===== src/rtl/wrap_pkg.sv =====
// Shared definitions for the policy write/read-back checker: data width,
// default geometry, controller state encoding and the expected-word helper.
package wrap_pkg;

  localparam int DATA_W        = 32;
  localparam int DEF_N_ENTRIES = 4;
  localparam logic [DATA_W-1:0] DEF_POLICY_BASE = 32'hC0DE_0000;

  typedef enum logic [2:0] {
    IDLE    = 3'd0,
    WR_REQ  = 3'd1,
    WR_WAIT = 3'd2,
    RD_REQ  = 3'd3,
    RD_WAIT = 3'd4,
    CHECK   = 3'd5
  } state_t;

  function automatic logic [DATA_W-1:0] policy_word(input logic [DATA_W-1:0] base,
                                                    input logic [DATA_W-1:0] idx);
    return base + idx;
  endfunction

endpackage


===== src/rtl/policy_regs.sv =====
// Policy register file with valid/ready ports. Ready answers one cycle after
// valid rises; writes land on the handshake cycle, reads return registered data.
module policy_regs
  import wrap_pkg::*;
#(
  parameter int N_ENTRIES = DEF_N_ENTRIES,
  parameter int IDX_W     = (N_ENTRIES > 1) ? $clog2(N_ENTRIES) : 1
) (
  input  logic              asclk,
  input  logic              aresetn,
  input  logic              wr_valid,
  input  logic [IDX_W-1:0]  wr_addr,
  input  logic [DATA_W-1:0] wr_data,
  output logic              wr_ready,
  input  logic              rd_valid,
  input  logic [IDX_W-1:0]  rd_addr,
  output logic              rd_ready,
  output logic [DATA_W-1:0] rd_data
);

  logic [DATA_W-1:0]    entry_reg [N_ENTRIES];
  logic [N_ENTRIES-1:0] wr_hit;
  logic                 wr_ready_reg;
  logic                 rd_ready_reg;
  logic [DATA_W-1:0]    rd_data_reg;

  genvar gi;
  generate
    for (gi = 0; gi < N_ENTRIES; gi++) begin : g_hit
      assign wr_hit[gi] = wr_valid && wr_ready_reg && (wr_addr == IDX_W'(gi));
    end
  endgenerate

  always_ff @(posedge asclk or negedge aresetn) begin
    if (!aresetn) begin
      for (int i = 0; i < N_ENTRIES; i++) entry_reg[i] <= '0;
    end else begin
      for (int i = 0; i < N_ENTRIES; i++) begin
        if (wr_hit[i]) entry_reg[i] <= wr_data;
      end
    end
  end

  // Ready pulses for exactly one cycle per request, so each valid phase is two cycles.
  always_ff @(posedge asclk or negedge aresetn) begin
    if (!aresetn) begin
      wr_ready_reg <= 1'b0;
      rd_ready_reg <= 1'b0;
      rd_data_reg  <= '0;
    end else begin
      wr_ready_reg <= wr_valid && !wr_ready_reg;
      rd_ready_reg <= rd_valid && !rd_ready_reg;
      if (rd_valid && !rd_ready_reg) rd_data_reg <= entry_reg[rd_addr];
    end
  end

  assign wr_ready = wr_ready_reg;
  assign rd_ready = rd_ready_reg;
  assign rd_data  = rd_data_reg;

endmodule


===== src/rtl/wrap.sv =====
// Policy controller: edge-detects write/read requests, writes the expected
// pattern into policy_regs, reads it back and reports match or mismatch.
module wrap
  import wrap_pkg::*;
#(
  parameter int                N_ENTRIES   = DEF_N_ENTRIES,
  parameter logic [DATA_W-1:0] POLICY_BASE = DEF_POLICY_BASE
) (
  input  logic asclk,
  input  logic aresetn,
  input  logic start_w,
  input  logic start_r,
  output logic check_policy,
  output logic check_false_policy
);

  localparam int IDX_W = (N_ENTRIES > 1) ? $clog2(N_ENTRIES) : 1;
  localparam logic [IDX_W-1:0] LAST_IDX = IDX_W'(N_ENTRIES - 1);

  state_t            state_reg, state_next;
  logic [IDX_W-1:0]  index_reg, index_next;
  logic              mismatch_reg, mismatch_next;
  logic              check_policy_reg, check_policy_next;
  logic              check_false_reg, check_false_next;
  logic              start_w_reg, start_r_reg, armed_reg;
  logic              edge_w, edge_r;
  logic              wr_valid, wr_ready, rd_valid, rd_ready;
  logic [DATA_W-1:0] rd_data, expected_word;

  // armed_reg masks the first cycle after reset so held-high levels never count.
  assign edge_w = armed_reg && start_w && !start_w_reg;
  assign edge_r = armed_reg && start_r && !start_r_reg;

  assign expected_word = policy_word(POLICY_BASE, DATA_W'(index_reg));
  assign wr_valid      = (state_reg == WR_REQ) || (state_reg == WR_WAIT);
  assign rd_valid      = (state_reg == RD_REQ) || (state_reg == RD_WAIT);

  policy_regs #(
    .N_ENTRIES (N_ENTRIES),
    .IDX_W     (IDX_W)
  ) u_regs (
    .asclk    (asclk),
    .aresetn  (aresetn),
    .wr_valid (wr_valid),
    .wr_addr  (index_reg),
    .wr_data  (expected_word),
    .wr_ready (wr_ready),
    .rd_valid (rd_valid),
    .rd_addr  (index_reg),
    .rd_ready (rd_ready),
    .rd_data  (rd_data)
  );

  always_ff @(posedge asclk or negedge aresetn) begin
    if (!aresetn) begin
      state_reg        <= IDLE;
      index_reg        <= '0;
      mismatch_reg     <= 1'b0;
      check_policy_reg <= 1'b0;
      check_false_reg  <= 1'b0;
      start_w_reg      <= 1'b0;
      start_r_reg      <= 1'b0;
      armed_reg        <= 1'b0;
    end else begin
      state_reg        <= state_next;
      index_reg        <= index_next;
      mismatch_reg     <= mismatch_next;
      check_policy_reg <= check_policy_next;
      check_false_reg  <= check_false_next;
      start_w_reg      <= start_w;
      start_r_reg      <= start_r;
      armed_reg        <= 1'b1;
    end
  end

  always_comb begin
    state_next        = state_reg;
    index_next        = index_reg;
    mismatch_next     = mismatch_reg;
    check_policy_next = check_policy_reg;
    check_false_next  = check_false_reg;
    case (state_reg)
      IDLE: begin
        // Write wins when both requests rise together; the read is dropped.
        if (edge_w || edge_r) begin
          state_next        = edge_w ? WR_REQ : RD_REQ;
          index_next        = '0;
          mismatch_next     = 1'b0;
          check_policy_next = 1'b0;
          check_false_next  = 1'b0;
        end
      end
      WR_REQ: state_next = WR_WAIT;
      WR_WAIT: begin
        if (wr_ready) begin
          index_next = index_reg + IDX_W'(1);
          state_next = (index_reg < LAST_IDX) ? WR_REQ : IDLE;
        end
      end
      RD_REQ: state_next = RD_WAIT;
      RD_WAIT: begin
        if (rd_ready) begin
          mismatch_next = mismatch_reg || (rd_data != expected_word);
          index_next    = index_reg + IDX_W'(1);
          state_next    = (index_reg < LAST_IDX) ? RD_REQ : CHECK;
        end
      end
      CHECK: begin
        check_policy_next = !mismatch_reg;
        check_false_next  = mismatch_reg;
        state_next        = IDLE;
      end
      default: state_next = IDLE;
    endcase
  end

  assign check_policy       = check_policy_reg;
  assign check_false_policy = check_false_reg;

endmodule


===== config.mk =====
export PLATFORM = asap7
export DESIGN_NAME = wrap
export DESIGN_NICKNAME = d
export VERILOG_FILES = /design/src/rtl/wrap_pkg.sv /design/src/rtl/policy_regs.sv /design/src/rtl/wrap.sv
export SDC_FILE = /design/constraint.sdc
export NUM_CORES = 1
export LEC_CHECK = 0
export ABC_AREA = 1
export BUFFER_PORTS_ARGS = -buffer_cell BUFx4_ASAP7_75t_R
export CORE_MARGIN = 2
export CORE_UTILIZATION = 45
export CORNER = TC
export CTS_CLUSTER_SIZE = 10
export DETAILED_ROUTE_END_ITERATION = 7
export PLACE_DENSITY_LB_ADDON = 0.25
export SYNTH_ARGS = -nofsm -noshare
export SYNTH_HDL_FRONTEND = slang
export SYNTH_SLANG_ARGS = --single-unit

===== constraint.sdc =====
# times in ps, capacitances in fF
create_clock -name asclk -period 360 [get_ports asclk]
set_input_delay 36 -clock asclk [delete_from_list [all_inputs] [get_ports asclk]]
set_output_delay 36 -clock asclk [all_outputs]
set_load 2 [all_outputs]

Word-level counts from Yosys, hierarchy flattened. Cells that the tools add are included.

Flip-flop bits (word level): 173. Output and inout bits: 2.

Eq/ne operators: 12. $add $sub $neg: 2. Bitwise logic cells: 1. Reduce and logical (&&, ||, !) cells: 29. Mux-type cells: 19. Order comparisons: 2.

Operator list (number): 32-bit binary-select mux with 2-bit select (1); 32-bit two-way mux (2); 31-bit by 3-bit adder with 32-bit output, first input constant (1); 32-bit != test (1); 3-bit one-hot mux with 5 select lines (1); 3-bit two-way mux (4); 1-bit logical AND (11); 2-bit two-way mux (4); 3-bit by 2-bit == test with 1-bit output, second input constant (2); 3-bit == test, second input constant (2); 1-bit one-hot mux with 2 select lines (3); 2-bit one-hot mux with 3 select lines (1); 3-bit AND reduction (2); 1-bit logical NOT (5); 2-bit == test, second input constant (2); 1-bit logical OR (4); 2-bit by 1-bit != test with 1-bit output, second input constant (2); 4-bit AND reduction (1); 2-bit nonzero test (2); 3-bit by 1-bit == test with 1-bit output, second input constant (1); 3-bit >= comparator, second input constant (1); 3-bit logical NOT (1); 1-bit two-way mux (3); 2-bit inverter with 3-bit output (1); 7 further kinds (7).

Logic depth before layout (Yosys ltp). Gate-level depths: netlist (run 1).

Word-level depth: 5. Mapped depth: 8. Gate-level depth less buffers: 7.

By module. A second synthesis (run 1) with hierarchy kept.

Cells, all modules: 1071. Area, all modules: 151.690 µm².

Modules (own cells, without submodules): policy_regs (seq. area each 61.411 µm², area each 138.291 µm², cells each 965, times used 1); wrap (seq. area each 4.170 µm², area each 13.399 µm², cells each 106, times used 1).

Worst setup path before layout (run 1). No wires, ideal clock.

Path type: register -> register. From: reg state_reg[0]. To: reg state_reg[1]. Setup time: 28.2 ps. Stages on the path, launching flop included: 7. Setup slack: 121.3 ps. Data arrival time: 210.4 ps. Cells stage by stage: DFFASRHQNx1 -> NAND2x2 -> NOR2x2 -> NAND2x2 -> AND2x4 -> NAND2x1 -> OAI21x1.

Word-level cells in the longest chain between the ends: 3. Elaborated cells between the ends (all ways): 10.

Ends and longest elaborated chain: start: declaration (RTL line wrap.sv:20) `state_t state_reg, state_next;`; start signal: assignment (RTL line wrap.sv:65) `state_reg <= state_next;`; 3-bit == test (tied with other cells) (RTL line wrap.sv:82) `case (state_reg)`; 2-bit by 1-bit != test with 1-bit output (no source line) / 2-bit != test (equally long branches); 3-bit AND reduction (no source line).

Several ways; a longest one is shown, not always the timed one. A chain may end at the register's enable or synchronous reset.

Worst setup path in the final report (run 1).
From: reg state_reg[0]. To: reg u_regs.rd_data_reg[1], in the netlist u_regs.rd_data[1].

Word-level cells in the longest chain between the ends: 3. Elaborated cells between the ends (all ways): 4.

Ends and longest elaborated chain: 3-bit by 2-bit == test with 1-bit output / 3-bit == test (equally long branches) (RTL line wrap.sv:36) `assign rd_valid = (state_reg == RD_REQ) || (state_reg == RD_WAIT);`; 1-bit logical OR * (RTL line wrap.sv:36); 1-bit logical AND * (RTL line policy_regs.sv:53) `if (rd_valid && !rd_ready_reg) rd_data_reg <= entry_reg[rd_addr];`; end signal: assignment (RTL line policy_regs.sv:53); end: declaration (RTL line policy_regs.sv:25) `logic [DATA_W-1:0] rd_data_reg;`.

Mark *: on every way between the ends. The rest lies on a longest branch, timed or not.

==> results_dict.tcl, run 1 <==
set metrics [dict create \
    critical_path_class "reg2reg" \
    final_common_cell "TIEHIx1" \
    ys_warn_count 1 \
    slew_headroom 0.675 \
    worst_ep_arrival_time_ps 292 \
    worstPathMaxFanout 5 \
    crit_start "state_reg[0]" \
    status "completed" \
    fin_skew_ps 6.21 \
    grt_start_max_net_pins 29 \
    synth_cells 151 \
    slew_violations 0 \
    antenna_cells 0 \
    fmax_ghz 3.85 \
    start_kind "flip-flop" \
    r2r_slack_ps 100 \
    end_kind "flip-flop" \
    clkTransAtPathRegs_ps 45 \
    finalWorstPathRequiredPeriod_ps 260 \
    grt_pass1_vias 1267 \
    r2r_end "u_regs.rd_data[1]" \
    r2r_cells 6 \
    mostFrequentLayoutCells "TIEHIx1, DFFASRHQNx1, INVx1" \
    cts_made_buffers 3 \
    rows 25 \
    start_util 0.480 \
    overflow 0 \
    cts.sinks 28 \
    fin_crit_sh 0.721 \
    cap_violations 0 \
    wl_um 336 \
    ir_drop_v 0.00267 \
    tns_ps 0 \
    post_synth_instance_area_um2 22.8 \
    rsz0062_at_grt "false" \
    num_vias 1333 \
    dr.pass1.iters 2 \
    finalSetupViolations 0 \
    final_util 0.546 \
    clk_path_buf_depth 2 \
    drc 0 \
    grt_use_total 0.0359 \
    vias_per_cell 5.62 \
    root_buffer "BUFx2" \
    hp-class "in2async" \
    power_uw 362 \
    avgSynthCellArea_um2 0.151 \
    cts_tree "built" \
    grt_pass1_wl_um 577 \
    nets 193 \
    post-cts-setup-buffers 0 \
    die_h_um 11.1 \
    largest_register_ffs 12 \
    wl_per_cell_um 1.42 \
    areaGrowthSynthToFinish_pct 13.7 \
    powerDensity_nw_per_um2 14000 \
    synth.yosys.seq_area_share 0.466 \
    finalHoldViolCount 0 \
    clkLatencyLatePin_ps 52 \
    r2r-start "state_reg[0]" \
    synth.distinct_cells 25 \
    gp_congestion 0.541 \
    coreArea_um2 47.4 \
    leakagePower_nw 16.2 \
    die_x_um 11.1 \
    htree_levels 1 \
    hpwl_um 279 \
    final_layout_size_suffix_gt1_frac 0.214 \
    worst-slew-pin-transition_ps 104 \
    portBuffers 5 \
    synth-seq-cells 28 \
    ios 6 \
    die_area_um2 123 \
    antenna_left 0 \
    drt_iter0_markers 35 \
    cp.required_ps 392 \
]
[stage by stage]
| step | setup slack (ps) | instances | hold slack [ps] | cell area (µm²) |
|---|---|---|---|---|
| floorplan | 121 | 179 | 14.8 | 24.0 |
| global placement | 107 | 230 | 49.8 | 25.4 |
| detailed placement | 104 | 230 | 50.1 | 25.4 |
| CTS | 99.7 | 236 | 2.29 | 25.8 |
| global route | 88.8 | 237 | 1.05 | 25.9 |
| finish | 100 | 237 | 3.08 | 25.9 |
[worst max path at each step]
stage,end,depth (start not counted)
3_5_place_dp,index_reg[0],7
6_report,u_regs.rd_data[1],6
2_1_floorplan,state_reg[1],6
5_1_grt,u_regs.rd_data[0],6
4_1_cts,u_regs.rd_data[1],6
3_3_place_gp,index_reg[0],7
[synthesized netlist by cell type, drive strengths merged]
master / number / area (µm²)
DFFASRHQN: 28 / 10.6
INV: 27 / 1.36
NAND2: 21 / 2.36
OAI21: 16 / 1.87
NOR2: 13 / 1.37
OR3: 8 / 0.700
AO21: 7 / 0.612
OA21: 5 / 0.510
AOI21: 4 / 0.467
BUF: 4 / 0.583
NAND3: 4 / 0.642
AND2: 3 / 0.321
AND4: 3 / 0.306
AND3: 2 / 0.175
AOI211: 2 / 0.350
NOR3: 1 / 0.160
TIEHI: 1 / 0.0437
XNOR2: 1 / 0.160
XOR2: 1 / 0.160
[critical path: stages (launching register included)]
cell         delay, ps
DFFASRHQNx1         97
NAND2x2             35
NOR2x2              26
INVx1               24
NAND2x2             20
AO21x1              28
OAI21x1              9
[cell type report]
class | count | area, µm²
Tie cell | 29 | 1.27
Sequential cell | 28 | 10.6
Multi-Input combinational cell | 91 | 10.2
Fill cell | 238 | 21.5
Tap cell | 50 | 1.46
Timing Repair Buffer | 9 | 0.802
Clock buffer | 3 | 0.219
Inverter | 27 | 1.36
[where the power goes]
group | internal [mW] | switching, mW
Sequential | 0.115 | 0.0356
Clock | 0.00878 | 0.0257
Combinational | 0.0684 | 0.108
[layer usage]
layer | track usage | wire (µm) | vias up
M1 | - | - | 521
M7 | 0 | 0 | -
M6 | 0 | 0 | 0
M4 | 0.00783 | 17 | 10
M3 | 0.0756 | 177 | 47
M5 | 0.0127 | 12 | 0
M2 | 0.0767 | 128 | 755
[what timing repair did]
item	in CTS	in global routing
resized for setup	0	0
hold buffers	3	1
hold endpoints to repair	30	1
[kinds of logic after synthesis]
group                     count (synthesis)  share of synthesized area
AOI/OAI and AO/OA                        34                      0.167
DFF                                      28                      0.466
and+or+nand+nor                          55                      0.265
buffers and inverters                    31                     0.0852
other                                     1                    0.00192
xor gates and xnor gates                  2                     0.0141
(Power assumes the default switching activity.)
==> inputs of run 2 (changes only) <==
Settings changed: ABC_AREA 1 to 0.
Clock period 360 ps to 210 ps, I/O delays scaled along.
==> run 2 against run 1 <==
The run now ends with negative setup slack unresolved. Global-route usage grew 0.35 points. Critical path depth is the same. Cell area grew 2.7%. Clock skew shrank 1.0 ps. Fmax grew 11%. Non-clock buffer count grew 24. Sequential power grew 70%. Power grew 110%. Setup slack lost 120 ps. First-iteration DRC count shrank 20%.
==> results_dict.tcl, run 2 <==
set metrics [dict create \
    status "complete, but fails checks" \
    violations "negative setup slack" \
    synth.area.top_cells "DFFASRHQNx1, NAND2x1, INVx1" \
    grt_pass1_vias 1341 \
    post_synth_instance_area_um2 20.8 \
    async_flop_share 1.00 \
    mostFrequentLayoutCells "TIEHIx1, DFFASRHQNx1, INVx1, NAND2x1, BUFx3" \
    die_h_um 10.8 \
    synth-seq-cells 28 \
    cts_tree "built" \
    m3WireLength_um 177 \
    wl_m4_um 26 \
    finalHoldViolCount 0 \
    htree_levels 1 \
    cts.sinks 28 \
    finalWorstPathRequiredPeriod_ps 234 \
    crit_path_end "u_regs.entry_reg[30]" \
    overflow 0 \
    dr.pass1.iters 4 \
    wl_per_cell_um 1.40 \
    vias_per_cell 5.75 \
    clkTransAtPathRegs_ps 46 \
    rows 24 \
    areaGrowthSynthToFinish_pct 27.7 \
    powerDensity_nw_per_um2 28800 \
    clkLatencyLatePin_ps 52 \
    cap_violations 0 \
    r2r-start "state_reg[1]" \
    dpl_cell_area_um2 25.0 \
    synth.yosys.seq_area_share 0.510 \
    r2r_cells 6 \
    grt_use_total 0.0394 \
    drt_iter0_markers 28 \
    slew_violations 0 \
    yosys.cell_count.top_type "DFFASRHQNx1" \
    worst-slew-pin-transition_ps 119 \
    r2r_slack_ps -24 \
    wl_um 346 \
    end_kind "flip-flop" \
    largest_register_ffs 12 \
    synth_cells 142 \
    fill_cells 225 \
    power_uw 766 \
    worst_ep_arrival_time_ps 268 \
    nets 205 \
    slew_headroom 0.629 \
    ir_drop_v 0.00640 \
    final_layout_size_suffix_gt1_frac 0.360 \
    die_area_um2 117 \
    yosysTopAreaCellShare 0.510 \
    m2Wirelength_um 136 \
    drc 0 \
    fin_area_um2 26.6 \
    start_kind "flip-flop" \
    hp-class "in2reg" \
    whs_ps 3.81 \
    antenna_cells 0 \
    cts_made_buffers 3 \
    rsz0062_at_grt "true" \
    place_inst 233 \
    coreArea_um2 43.4 \
    root_buffer "BUFx2" \
    r2r_end "u_regs.entry_reg[30]" \
    critical_path_class "reg2reg" \
    clk_path_buf_depth 2 \
    ios 6 \
    hpwl_um 271 \
    synth.distinct_cells 29 \
    pre_cts_ws_ps -28.3 \
    worstPathMaxFanout 6 \
    start_util 0.480 \
    grt_start_max_net_pins 29 \
    fin_ws_ps -24.3 \
    ys_top_cells_by_count "DFFASRHQNx1, INVx1, NAND2x1" \
    portBuffers 5 \
    leakagePower_nw 18.8 \
    finalSetupViolations 20 \
    final_common_cell "TIEHIx1" \
    die_x_um 10.8 \
    yosys.area.top_type "DFFASRHQNx1" \
    ys_warn_count 1 \
    crit_start "state_reg[1]" \
    antenna_left 0 \
    grt_pass1_wl_um 591 \
    fmax_ghz 4.27 \
    fin_crit_sh 1.12 \
    num_vias 1427 \
    final_cells 248 \
    avgSynthCellArea_um2 0.147 \
    cp.required_ps 244 \
    gp_congestion 0.506 \
    synth_top_flop_cell "DFFASRHQNx1" \
    fin_skew_ps 5.21 \
]
-- run 2: power by group --
group / internal [mW] / switching (mW)
combinational: 0.245 / 0.201
sequential: 0.212 / 0.0441
clock: 0.0170 / 0.0465
-- run 2: through the flow --
stage / util / TNS, ps
2_1_floorplan: - / -296
3_3_place_gp: 0.577 / -217
6_report: 0.613 / -287
3_5_place_dp: 0.577 / -288
5_1_grt: 0.613 / -407
4_1_cts: 0.607 / -285
-- run 2: worst min-delay path by stage --
stage | startpoint | end | slack [ps] | cells past startpoint
floorplan | aresetn | armed_reg | -0.2 | 0
global placement | start_r | start_r_reg | 34 | 1
CTS | start_w | start_w_reg | 2 | 3
detailed placement | start_r | start_r_reg | 35 | 1
global route | start_w | start_w_reg | 0.4 | 3
finish | start_w | start_w_reg | 4 | 3
-- run 2: area by class of cell --
cell class	instances	area, µm²	share of cell area
clock buffers	3	0.219	0.00823
inverters	23	1.09	0.0411
multi-input cells	83	8.69	0.327
clock inverters	1	0.0729	0.00274
flip-flops and latches	28	10.6	0.399
tie cells	29	1.27	0.0477
repair buffers	33	3.22	0.121
well taps	48	1.40	0.0527
-- run 2: cells by family after synthesis --
| logic type | synth area share |
|---|---|
| flip-flops | 0.510 |
| XOR/XNOR | 0.0238 |
| buffers and inverters | 0.0777 |
| AND/OR/NAND/NOR | 0.208 |
| other | 0.00210 |
| AO/OA/AOI/OAI | 0.179 |
-- run 2: worst max-delay path: stages, from the launching register on --
cell and delay, ps:
DFFASRHQNx1 67, BUFx6f 24, XOR2x1 26, AND3x4 33, INVx2 8, OR3x1 39
NAND2x1 18
-- run 2: timing repair --
item / in CTS / in global routing
setup buffers: 5 / 0
setup endpoints to repair: 19 / 21
endpoints found under the hold margin: 30 / 1
gates cloned: 0 / 0
resized for setup: 6 / 8
pin swaps: 11 / 8
hold buffers: 5 / 1
-- run 2: metal layers --
metal / GRT usage / vias up / share of wire
M7: 0 / - / 0
M1: - / 556 / -
M2: 0.0837 / 804 / 0.39
M3: 0.0843 / 60 / 0.51
M5: 0.0113 / 0 / 0.017
M4: 0.0106 / 7 / 0.075
M6: 0 / 0 / 0
